<file path="config.mk">
export PLATFORM = asap7
export DESIGN_NAME = pulse_capture_flat
export DESIGN_NICKNAME = d
export VERILOG_FILES = /design/src/rtl/pulse_capture_pkg.sv /design/src/rtl/pulse_capture_if.sv /design/src/rtl/pulse_capture_counter.sv /design/src/rtl/pulse_capture.sv /design/src/flat_wrapper.sv
export SDC_FILE = /design/constraint.sdc
export NUM_CORES = 1
export LEC_CHECK = 0
export BUFFER_PORTS_ARGS = -buffer_cell BUFx2_ASAP7_75t_R
export CORE_MARGIN = 1.2
export CORE_UTILIZATION = 56
export CORNER = TC
export CTS_BUF_LIST = BUFx8_ASAP7_75t_R
export CTS_CLUSTER_SIZE = 14
export DETAILED_ROUTE_END_ITERATION = 10
export PLACE_DENSITY = 0.79
export SYNTH_ARGS = -nofsm -noshare
export SYNTH_HDL_FRONTEND = slang
export SYNTH_SLANG_ARGS = --single-unit
</file>
<file path="constraint.sdc">
# times in ps, capacitances in fF
create_clock -name clk -period 290 [get_ports clk]
set_input_delay 43.5 -clock clk [delete_from_list [all_inputs] [get_ports clk]]
set_output_delay 43.5 -clock clk [all_outputs]
set_load 5 [all_outputs]
</file>
<file path="src/rtl/pulse_capture_pkg.sv">
// Shared definitions for the pulse_capture block.
//   PCAP_BW_DEFAULT : default width of the tick counter and result fields
//   pcap_state_e    : measurement FSM state encodings
package pulse_capture_pkg;

    localparam int unsigned PCAP_BW_DEFAULT = 16;

    typedef enum logic [1:0] {
        PCAP_IDLE       = 2'd0,
        PCAP_MEAS_ACT   = 2'd1,
        PCAP_MEAS_INACT = 2'd2
    } pcap_state_e;

endpackage

</file>
<file path="src/rtl/pulse_capture_if.sv">
// Result/handshake bus between pulse_capture and the bus register block.
//   cap_ack    : consumer accepts current result
//   high_width : ticks from act_edge to inact_edge
//   period     : ticks from act_edge to next act_edge
//   cap_valid  : result pair valid, held until cap_ack
//   overrun    : sticky, capture while unacknowledged result pending
//   cap_sat    : counter saturated during the reported period
//   timeout    : 1-clk pulse on saturation abort (PCAP_TIMEOUT_EN builds only)
// Modports: master = pulse_capture, slave = consumer.
interface pulse_capture_if
    import pulse_capture_pkg::*;
#(
    parameter int unsigned BW = PCAP_BW_DEFAULT
) ();

    logic          cap_ack;
    logic [BW-1:0] high_width;
    logic [BW-1:0] period;
    logic          cap_valid;
    logic          overrun;
    logic          cap_sat;
    logic          timeout;

    modport master (
        input  cap_ack,
        output high_width, period, cap_valid, overrun, cap_sat, timeout
    );

    modport slave (
        output cap_ack,
        input  high_width, period, cap_valid, overrun, cap_sat, timeout
    );

endinterface

</file>
<file path="src/rtl/pulse_capture_counter.sv">
// pcap_counter: BW-bit saturating tick counter.
//   clk, rst_n : clock, synchronous active-low reset
//   clr        : load 0 and clear sat (has priority over en)
//   en         : advance by one unless already all-ones
//   cnt        : current count
//   sat        : set when the count reaches all-ones, cleared by clr
module pcap_counter
    import pulse_capture_pkg::*;
#(
    parameter int unsigned BW = PCAP_BW_DEFAULT
) (
    input  logic          clk,
    input  logic          rst_n,
    input  logic          clr,
    input  logic          en,
    output logic [BW-1:0] cnt,
    output logic          sat
);

    localparam logic [BW-1:0] CNT_MAX    = '1;
    localparam logic [BW-1:0] CNT_PRESAT = {{(BW-1){1'b1}}, 1'b0};

    always_ff @(posedge clk) begin
        if (!rst_n) begin
            cnt <= '0;
            sat <= 1'b0;
        end else if (clr) begin
            cnt <= '0;
            sat <= 1'b0;
        end else if (en && (cnt != CNT_MAX)) begin
            cnt <= cnt + 1'b1;
            if (cnt == CNT_PRESAT)
                sat <= 1'b1;
        end
    end

endmodule

</file>
<file path="src/rtl/pulse_capture.sv">
// pulse_capture: measures active width and period of a filtered input in
// refclk ticks and hands the result pair to the register block.
//   clk, rst_n  : clock, synchronous active-low reset
//   refclk      : 1-clk tick enable
//   enable      : measurement enable, 0 forces IDLE
//   act_edge    : filtered signal entered active level (1-clk pulse)
//   inact_edge  : filtered signal entered inactive level (1-clk pulse)
//   bus         : result/handshake bus (pulse_capture_if.master)
// Build option: PCAP_TIMEOUT_EN -- saturation aborts the measurement with a
// one-clk timeout pulse; otherwise the counter holds and cap_sat reports it.
module pulse_capture
    import pulse_capture_pkg::*;
#(
    parameter int unsigned BW = PCAP_BW_DEFAULT
) (
    input  logic             clk,
    input  logic             rst_n,
    input  logic             refclk,
    input  logic             enable,
    input  logic             act_edge,
    input  logic             inact_edge,
    pulse_capture_if.master  bus
);

    pcap_state_e   state, state_n;
    logic [BW-1:0] cnt;
    logic [BW-1:0] hw_q;
    logic          sat;
    logic          cnt_clr;
    logic          cnt_en;
    logic          hw_load;
    logic          capture;

    // Ticks are not counted in a cycle that carries a handled edge.
    assign cnt_en = refclk && enable && (state != PCAP_IDLE) && !act_edge
                    && !((state == PCAP_MEAS_ACT) && inact_edge);

    pcap_counter #(.BW(BW)) u_counter (
        .clk   (clk),
        .rst_n (rst_n),
        .clr   (cnt_clr),
        .en    (cnt_en),
        .cnt   (cnt),
        .sat   (sat)
    );

`ifdef PCAP_TIMEOUT_EN
    localparam logic [BW-1:0] CNT_PRESAT = {{(BW-1){1'b1}}, 1'b0};
    logic timeout_n;
    logic sat_set;

    // Counter reaches all-ones at the coming edge.
    assign sat_set = cnt_en && (cnt == CNT_PRESAT);
`endif

    always_ff @(posedge clk) begin
        if (!rst_n)
            state <= PCAP_IDLE;
        else
            state <= state_n;
    end

    always_comb begin
        state_n = state;
        cnt_clr = 1'b0;
        hw_load = 1'b0;
        capture = 1'b0;
`ifdef PCAP_TIMEOUT_EN
        timeout_n = 1'b0;
`endif
        if (!enable) begin
            state_n = PCAP_IDLE;
            cnt_clr = 1'b1;
        end else begin
            case (state)
                PCAP_IDLE: begin
                    cnt_clr = 1'b1;
                    if (act_edge)
                        state_n = PCAP_MEAS_ACT;
                end
                PCAP_MEAS_ACT: begin
                    // act_edge wins over a simultaneous inact_edge.
                    if (act_edge) begin
                        cnt_clr = 1'b1;
                    end else if (inact_edge) begin
                        hw_load = 1'b1;
                        state_n = PCAP_MEAS_INACT;
                    end
                end
                PCAP_MEAS_INACT: begin
                    if (act_edge) begin
                        capture = 1'b1;
                        cnt_clr = 1'b1;
                        state_n = PCAP_MEAS_ACT;
                    end
                end
                default: begin
                    state_n = PCAP_IDLE;
                    cnt_clr = 1'b1;
                end
            endcase
`ifdef PCAP_TIMEOUT_EN
            if (sat_set) begin
                state_n   = PCAP_IDLE;
                timeout_n = 1'b1;
            end
`endif
        end
    end

    always_ff @(posedge clk) begin
        if (!rst_n) begin
            hw_q           <= '0;
            bus.high_width <= '0;
            bus.period     <= '0;
            bus.cap_valid  <= 1'b0;
            bus.overrun    <= 1'b0;
            bus.cap_sat    <= 1'b0;
        end else begin
            if (hw_load)
                hw_q <= cnt;
            if (capture) begin
                bus.period     <= cnt;
                bus.high_width <= hw_q;
                bus.cap_sat    <= sat;
                bus.cap_valid  <= 1'b1;
                // An ack in the capture cycle consumes the old pair.
                if (bus.cap_ack)
                    bus.overrun <= 1'b0;
                else if (bus.cap_valid)
                    bus.overrun <= 1'b1;
            end else if (bus.cap_ack) begin
                bus.cap_valid <= 1'b0;
                bus.overrun   <= 1'b0;
            end
        end
    end

`ifdef PCAP_TIMEOUT_EN
    always_ff @(posedge clk) begin
        if (!rst_n)
            bus.timeout <= 1'b0;
        else
            bus.timeout <= timeout_n;
    end
`else
    assign bus.timeout = 1'b0;
`endif

endmodule
</file>
<file path="src/flat_wrapper.sv">
// flat-port wrapper written by rule: the top's interface ports become plain ports
module pulse_capture_flat import pulse_capture_pkg::*;
#(
    parameter int unsigned BW = PCAP_BW_DEFAULT
)
  (clk, rst_n, refclk, enable, act_edge, inact_edge, bus_cap_ack, bus_high_width, bus_period, bus_cap_valid, bus_overrun, bus_cap_sat, bus_timeout);
  pulse_capture_if #(.BW(BW)) bus_i ();
  input  logic clk;
  input  logic rst_n;
  input  logic refclk;
  input  logic enable;
  input  logic act_edge;
  input  logic inact_edge;
  input wire logic [$bits(bus_i.cap_ack)-1:0] bus_cap_ack;
  output wire logic [$bits(bus_i.high_width)-1:0] bus_high_width;
  output wire logic [$bits(bus_i.period)-1:0] bus_period;
  output wire logic [$bits(bus_i.cap_valid)-1:0] bus_cap_valid;
  output wire logic [$bits(bus_i.overrun)-1:0] bus_overrun;
  output wire logic [$bits(bus_i.cap_sat)-1:0] bus_cap_sat;
  output wire logic [$bits(bus_i.timeout)-1:0] bus_timeout;
  assign bus_i.cap_ack = bus_cap_ack;
  assign bus_high_width = bus_i.high_width;
  assign bus_period = bus_i.period;
  assign bus_cap_valid = bus_i.cap_valid;
  assign bus_overrun = bus_i.overrun;
  assign bus_cap_sat = bus_i.cap_sat;
  assign bus_timeout = bus_i.timeout;
  pulse_capture #(.BW(BW)) u_core (.clk(clk), .rst_n(rst_n), .refclk(refclk), .enable(enable), .act_edge(act_edge), .inact_edge(inact_edge), .bus(bus_i));
endmodule
</file>
==> run metrics, run 1 <==
RSZ-0062 raised after global routing=false; Worst setup SP type=flop; wire length per cell=1.73 microns; M4 WL post-DR=69 microns; min Tclk post-route=268 ps; Main synth FF type=DFFHQNx1; Final Setup Violations=0; Netlist cell types=31; Worst setup EP type=flop; status=finished clean; HP Class=primary input to flop; Sink Count=70; Worst Clk Skew=3.14 ps; Arr. time, crit path=309 ps; number of max-cap violations=0; 1st-pass router iterations=2; most frequent cell after synthesis=DFFHQNx1; Routed Antenna Nets=0; xor-xnor portion of the synthesized cell area=0.342%; vias=3180; Area Overhead vs Synth=12.9%; Routed M2 length=324 microns; LEAKAGE=0.0526 uW; adder-cell area share of the yosys netlist=0%; diode count=0; final wirelength=800 microns; Fin Setup TNS=0 ps; die area=133 sq um; synthesized flop and latch total=70; Synth area leaders=DFFHQNx1 (44%), OA211x2 (13%), NAND2x1 (9.7%); final hold viol count=0; CP required=330 ps; Synthesized Nets=358; PwrDens=9980 mW/mm^2; syn avg cell area=0.134 sq um; post-CTS setup buffer count=0; Design Area, Final=52.9 sq um; placed cell area=50.8 sq um; Initial Util=58.0%; DRT iter0 DRCs=82; M3 WL post-DR=378 microns; RD Place Congestion=0.539; Worst-Margin Slew=107 ps; Port Buffers=41; Worst VDD drop=3.12 mV; Critical Setup Path Class=flop to flop; cell count after synthesis=351; DR vias/cell=6.87; residual DRC count=0; Synth top cells by count=DFFHQNx1 (70), INVx1 (57), NAND2x1 (52), OA211x2 (52), BUFx2 (19); simple-gate area share of the yosys netlist=21.7%; Reg clk slew, reported paths=16 ps; Post-Syn Area=46.9 sq um; fmax=3.72 GHz; post-layout net count=399; first-pass GRT wire length=1340 microns; H-tree Lvls=3; Final period util=92.6%; compound-gate portion of the synthesized area=23.1%; critical path peak fanout=7; ys async rst share=0%; share of layout cells above drive strength 1=38.0%; largest area contributor in the netlist=DFFHQNx1; die width=11.5 microns; CTS Root Cell=BUFx8; Yosys Warn Count=1; post-cts resize count=0; combinational family with the most area after synthesis=compound AO/OA/AOI/OAI gates; remaining global-route overflow=0; largest net degree at the start of global routing=54; io pins=43; height of the die=11.5 microns; share of the yosys chip area belonging to registers=43.5%; vias in the first global route=2896; Inserted Clock Buffers=9; clock buffer depth=2; std cell rows=33; hpwl dp=584 microns; CTS tree=built; GRT Util Overall=7.52%; core area=80.8 sq um; hold_buf cts=0; top-area cell type share of the netlist area=43.5%; Final Max Tran Viols=0; clock latency on the worst-skew pair=53 ps; total power=528 uW; Rel. slew slack=66.7%
## where the power goes
group	internal (uW)	total (uW)	switching [uW]
logic	5.30	14.6	9.30
clock network	114	223	109
registers	289	290	1.24
## worst max-delay path, cell delays in order (launching register included)
cell,delay (ps)
DFFHQNx1,71
OR4x1,66
OR4x1,68
NAND2x1,24
AND3x1,26
## state kept, by name, indices dropped and copies added, names as in the netlist
signal,cells
u_core.bus.cap_sat,1
u_core.bus.cap_valid,1
u_core.bus.high_width,16
u_core.bus.overrun,1
u_core.bus.period,16
u_core.hw_q,16
u_core.state,2
u_core.u_counter.cnt,16
u_core.u_counter.sat,1
## kinds of logic after synthesis
family,Yosys count
other,1
AOI/OAI and AO/OA,86
buffers and inverters,87
DFF,70
xor gates and xnor gates,1
and+or+nand+nor,106
## metrics by stage
step	hold slack, ps	utilization [%]	setup WS, ps	instances
detailed placement	56.4	62.9	22.0	447
floorplan	46.3	-	34.8	351
finish	11.9	65.5	21.5	463
CTS	12.6	65.5	24.0	463
global route	11.1	65.5	14.5	463
global placement	56.5	62.9	25.0	447
## cell type report
| type | count | area, sq um |
|---|---|---|
| multi-input cells | 193 | 21.2 |
| clock buffers | 9 | 1.57 |
| tie cells | 1 | 0.0437 |
| clock inverters | 7 | 0.496 |
| repair buffers | 60 | 4.77 |
| inverters | 57 | 2.49 |
| well taps | 66 | 1.92 |
| flip-flops and latches | 70 | 20.4 |
| fillers | 434 | 27.9 |
## layout by cell type (no fill, tap or decap), types with 3 or more instances in the layout
master,n
OR5x1,5
AND4x1,4
OA211x2,52
AND3x1,8
OAI21x1,7
BUFx2,41
AND5x1,8
NOR2x1,7
BUFx8,9
AOI211x1,3
OA31x2,5
AO21x1,3
OR4x1,10
OA21x2,9
AOI21x1,4
BUFx3,17
OR3x1,5
DFFHQNx1,70
NAND2x1,52
INVx1,58
## worst paths after layout
check / from / endpoint / slack (ps) / cells after the start
setup / recovery: u_core.u_counter.cnt[4] / u_core.u_counter.cnt[1] / 22 / 4
hold / removal: bus_cap_ack / u_core.bus.overrun / 12 / 3
setup reg to reg: u_core.u_counter.cnt[4] / u_core.u_counter.cnt[1] / 22 / 4
hold reg to reg: u_core.u_counter.sat / u_core.u_counter.sat / 57 / 1
## layer usage
metal,GRT usage [%],vias up,part of all wire (%)
M5,2.05,0,3.5
M3,14.6,178,47
M6,0,0,0
M4,2.90,34,8.6
M1,-,1279,-
M7,0,-,0
M2,17.1,1689,41
(Power assumes the default switching activity.)
==> run 2: changes to the inputs <==
Settings changed: CORE_MARGIN 1.2 to 1.
==> run 2 against run 1 <==
  * Critical path type unchanged
  * Global-route usage grew 0.80 points
  * Combinational power is essentially flat
  * Via count shrank 0.16%
  * Largest power group unchanged
  * Sequential share of layout area shrank 0.095 points
  * Final cell count shrank 0.22%
  * Flip-flop and latch count is the same
  * Clock skew shrank 0.067 ps
  * Setup slack gained 0.59 ps
  * Largest cell class unchanged
  * Total power grew 2.6%
  * Die area shrank 6.8%
  * Clock power grew 6%
==> run metrics, run 2 (synthesized netlist as in run 1, its figures left out) <==
final hold viol count=0 (unchanged); WP buf/inv=0 (unchanged); Initial Util=58.0% (unchanged); Port Buffers=41 (unchanged); CP most frequent cell=OR4x1; std cell rows=33 (unchanged); remaining global-route overflow=0 (unchanged); die width=11.1 microns (-3.5%); H-tree Lvls=3 (unchanged); Place WS=23.9 ps (+1.92 ps); Worst-Margin Slew=101 ps (-5.28 ps); LEAKAGE=0.0528 uW (+0.47%); fmax=3.73 GHz (+0.22%); hpwl dp=582 microns (-0.24%); placed cells=447 (unchanged); post-CTS setup buffer count=0 (unchanged); die area=124 sq um (-6.8%); HP Class=primary input to flop; DR vias/cell=6.87 (about the same); Worst setup EP type=flop; 1st-pass router iterations=4 (+2); residual DRC count=0 (unchanged); final wirelength=820 microns (+2.5%); final setup margin=22.1 ps (+0.593 ps); Pint=427 uW (+4.7%); crit-path leading delay family=simple AND/OR/NAND/NOR gates; Worst Clk Skew=3.08 ps (-0.0666 ps); Worst VDD drop=3.67 mV (+18%); largest net degree at the start of global routing=54 (unchanged); Inserted Clock Buffers=9 (unchanged); core area=80.8 sq um (unchanged); RSZ-0062 raised after global routing=false; Final Setup Violations=0 (unchanged); Sink Count=70 (unchanged); first-pass GRT wire length=1340 microns (+0.22%); height of the die=11.1 microns (-3.5%); post-cts resize count=0 (unchanged); clock buffer depth=2 (unchanged); Design Area, Final=53.0 sq um (+0.25%); Rel. slew slack=68.3% (+1.7 points); Worst setup SP type=flop; largest stage delay on the critical path=69 ps (-2 ps); io pins=43 (unchanged); CTS tree=built; RD Place Congestion=0.574 (+6.3%); diode count=0 (unchanged); status=finished clean; placed cell area=50.8 sq um (unchanged); Arr. time, crit path=308 ps (about the same); GRT Util Overall=8.32% (+0.80 points); PwrDens=10200 mW/mm^2 (+2.3%); CP max stage cell=DFFHQNx1; Fin Setup TNS=0 ps (unchanged); Final period util=92.4% (-0.20 points); Critical Setup Path Class=flop to flop; DRT iter0 DRCs=77 (-6.1%); min Tclk post-route=268 ps (-0.593 ps); clock latency on the worst-skew pair=52 ps (about the same); Reg clk slew, reported paths=15 ps (about the same); post-layout net count=399 (unchanged); critical path peak fanout=7 (unchanged); Final Max Tran Viols=0 (unchanged); fin cells=462 (-0.22%); vias=3175 (-0.16%); share of layout cells above drive strength 1=37.9% (-0.16 points); crit-path cells=OR4x1 -> OR4x1 -> NAND2x1 -> AND3x1; number of max-cap violations=0 (unchanged); CP required=330 ps (about the same); commonest non-fill, non-tap cell in the layout=DFFHQNx1; hold_buf cts=0 (unchanged); proportion of power drawn by the clock network=43.7% (+1.4 points); sw power=114 uW (-4.5%); CTS Root Cell=BUFx8; Combinational Power Share=2.7% (about the same); commonest non-fill, non-tap cells in the layout=DFFHQNx1 (70), INVx1 (58), NAND2x1 (52), OA211x2 (52), BUFx2 (41); Switching Share=21.1% (-1.6 points); wire length per cell=1.77 microns (+2.7%); vias in the first global route=2987 (+3.1%); sequential power share=53.6% (-1.3 points); Routed Antenna Nets=0 (unchanged); Area Overhead vs Synth=13.2%
[run 2: final cells by class]
class	instances	area, sq um
fillers	433	27.8
multi-input cells	193	21.2
flip-flops and latches	70	20.4
repair buffers	60	4.77
inverters	57	2.49
clock buffers	11	1.92
well taps	66	1.92
clock inverters	4	0.277
tie cells	1	0.0437
[run 2: metal layers]
metal	GRT usage [%]	wire length, microns	up-vias
M7	0	0	-
M6	0	0	0
M5	2.88	25	0
M4	1.96	74	42
M3	17.0	402	166
M2	18.5	318	1689
M1	-	-	1278
[run 2: worst reg2reg max path, stage by stage (launching register included)]
cell and delay, ps:
DFFHQNx1 69, OR4x1 65, OR4x1 69, NAND2x1 26
AND3x1 27
[run 2: power groups by stage]
stage | registers (uW) | clock network (uW) | logic [uW]
4_1_cts | 291 | 237 | 14.8
3_3_place_gp | 300 | 0 | 14.5
5_1_grt | 290 | 246 | 15.6
2_1_floorplan | 299 | 0 | 11.6
6_report | 290 | 237 | 14.8
3_5_place_dp | 300 | 0 | 14.7
[run 2: final timing paths]
kind | startpoint | endpoint | slack, ps | depth (start not counted)
setup / recovery | u_core.u_counter.cnt[4] | u_core.u_counter.cnt[1] | 22 | 4
hold / removal | bus_cap_ack | u_core.bus.overrun | 13 | 3
setup reg to reg | u_core.u_counter.cnt[4] | u_core.u_counter.cnt[1] | 22 | 4
hold reg to reg | u_core.u_counter.sat | u_core.u_counter.sat | 56 | 1
[run 2: metrics by stage]
step	total power [uW]	util, %	hold slack [ps]
2_1_floorplan	311	-	46.3
3_3_place_gp	314	62.9	55.6
3_5_place_dp	314	62.9	55.4
4_1_cts	543	65.6	12.6
5_1_grt	551	65.6	11.8
6_report	542	65.6	12.8
==> run 3: changes to the inputs <==
Settings changed: GPL_TIMING_DRIVEN from default to 0.
==> run 3 against run 2 <==
  * Critical path type unchanged
  * Wire length is 1.6% higher
  * Sequential share of layout area fell by 0.68 points
  * Critical endpoint is now u_core.bus.high_width[15]
  * Worst hold slack got worse by 3.1 ps
  * Via count grew 2.0%
  * Setup slack got worse by 6.3 ps
  * Combinational power rose by 12%
  * Clock power hardly changed
  * Design area increased by 1.8%
  * Non-clock buffer count rose by 11
  * Core utilization up 1.2 points
  * First-iteration DRC count grew 31%
==> run metrics, run 3 (synthesized netlist as in run 1, its figures left out) <==
critical path peak fanout=10 (+3); Reg clk slew, reported paths=18 ps (+2 ps); Arr. time, crit path=315 ps (+7 ps); Hold Startpoint=bus_cap_ack; fmax=3.65 GHz (-2.3%); Sink Count=70 (unchanged); Fin Setup TNS=0 ps (unchanged); worst r2r src=u_core.state[1]; hold_buf cts=0 (unchanged); final wirelength=833 microns (+1.6%); diode count=0 (unchanged); remaining global-route overflow=0 (unchanged); commonest non-fill, non-tap cell in the layout=DFFHQNx1; post-cts resize count=0 (unchanged); R2R depth=6 (+2); 1st-pass router iterations=3 (-1); final setup margin=15.8 ps (-6.32 ps); Routed M2 length=317 microns (-0.31%); M4 WL post-DR=87 microns (+18%); first-pass GRT wire length=1370 microns (+1.9%); CP required=330 ps (about the same); hpwl dp=626 microns (+7.5%); hold slack=9.75 ps (-3.06 ps); Final Setup Violations=0 (unchanged); crit-path cells=BUFx4f -> INVx1 -> AND4x1 -> BUFx2 -> BUFx2 -> OA211x2; CTS tree=built; residual DRC count=0 (unchanged); internal reg-to-reg setup slack=16 ps (-6 ps); Inserted Clock Buffers=9 (unchanged); CP most frequent cell=BUFx2; Port Buffers=41 (unchanged); commonest non-fill, non-tap cells in the layout=DFFHQNx1 (70), BUFx2 (60), INVx1 (58); final hold viol count=0 (unchanged); post-CTS setup buffer count=0 (unchanged); clock latency on the worst-skew pair=53 ps (about the same); H-tree Lvls=3 (unchanged); Worst-Margin Slew=60.9 ps (-40.4 ps); Final period util=94.6% (+2.2 points); top sig layer=M5; status=finished clean; Reg2Reg Capture Point=u_core.bus.high_width[15]; Rel. slew slack=81.0% (+13 points); Worst VDD drop=3.13 mV (-15%); min Tclk post-route=274 ps (+6.32 ps); vias=3240 (+2.0%); Worst setup SP type=flop; DR vias/cell=6.84 (-0.54%); LEAKAGE=0.0543 uW (+2.8%); multi-input logic area=21.2 sq um (unchanged); post-layout net count=410 (+2.8%); Worst Clk Skew=3.29 ps (+0.213 ps); crit-path leading delay family=buffers and inverters; timing startpoint of the critical path=u_core.state[1]; clock buffer depth=2 (unchanged); DRT iter0 DRCs=101 (+31%); std cell rows=33 (unchanged); Area Overhead vs Synth=15.2%; wire length per cell=1.76 microns (-0.99%); vias in the first global route=3005 (+0.60%); largest net degree at the start of global routing=13 (-76%); die area=124 sq um (unchanged); Critical Setup Path Class=flop to flop; height of the die=11.1 microns (unchanged); Initial Util=58.0% (unchanged); largest stage delay on the critical path=52 ps (-17 ps); HP Class=primary input to flop; hold depth=3 (unchanged); Hold Path Sink=u_core.bus.overrun; CP max stage cell=DFFHQNx1; Worst setup EP type=flop; WP buf/inv=4 (+4); io pins=43 (unchanged); M3 WL post-DR=398 microns (-1.0%); RD Place Congestion=0.565 (-1.6%); Storage cell area=20.4 sq um (unchanged); PwrDens=10000 mW/mm^2 (-2.0%); Final Max Tran Viols=0 (unchanged); GRT Util Overall=8.59% (+0.27 points); core area=80.8 sq um (unchanged); Routed Antenna Nets=0 (unchanged); RSZ-0062 raised after global routing=false; Filler Cells Inserted=408 (-5.8%); CTS Root Cell=BUFx8; die width=11.1 microns (unchanged); Place WS=17.1 ps (-6.75 ps); number of max-cap violations=0 (unchanged); share of layout cells above drive strength 1=39.7% (+1.8 points)
[run 3: cell count changes in the layout (fill, tap and decap cells not counted), sizes merged]
cell / change
INV: +2
BUF: +10
[run 3: worst max path at each step]
stage,to,slack [ps],cells after the start
after floorplan,u_core.u_counter.cnt[1],35,5
after global placement,u_core.bus.period[15],16,6
after detailed placement,u_core.bus.period[14],17,6
after CTS,u_core.bus.high_width[15],18,6
after global routing,u_core.bus.period[14],8,6
final,u_core.bus.high_width[15],16,6
[run 3: cell type report]
class	count	area share [%]
clock buffer	10	3.24
multi-input combinational	193	39.3
timing repair buffer	41	5.54
buffer	30	5.05
tap	66	3.56
clock inverter	6	0.837
sequential	70	37.8
inverter	57	4.62
tie	1	0.0810
[run 3: power by group]
group / leakage (uW) / switching [uW] / internal [uW]
combinational: 0.0361 / 10.2 / 6.35
clock: 0.00287 / 109 / 125
sequential: 0.0153 / 0.994 / 289
[run 3: worst register-to-register path, stage by stage (launching register included)]
cell,delay (ps)
DFFHQNx1,52
BUFx4f,26
INVx1,15
AND4x1,45
BUFx2,47
BUFx2,42
OA211x2,35
[run 3: stage by stage]
step | instance area, sq um | utilization, % | instances | total power, uW
floorplan | 46.9 | - | 351 | 311
global placement | 51.8 | 64.1 | 458 | 316
detailed placement | 51.8 | 64.1 | 458 | 316
CTS | 54.0 | 66.8 | 474 | 542
global route | 54.0 | 66.8 | 474 | 551
finish | 54.0 | 66.8 | 474 | 540
[run 3: layer usage]
layer  vias to the layer above  track usage [%]
M7                           -                0
M6                           0                0
M5                           0             3.29
M4                          43             2.42
M3                         199             16.8
M2                        1697             19.3
M1                        1301                -
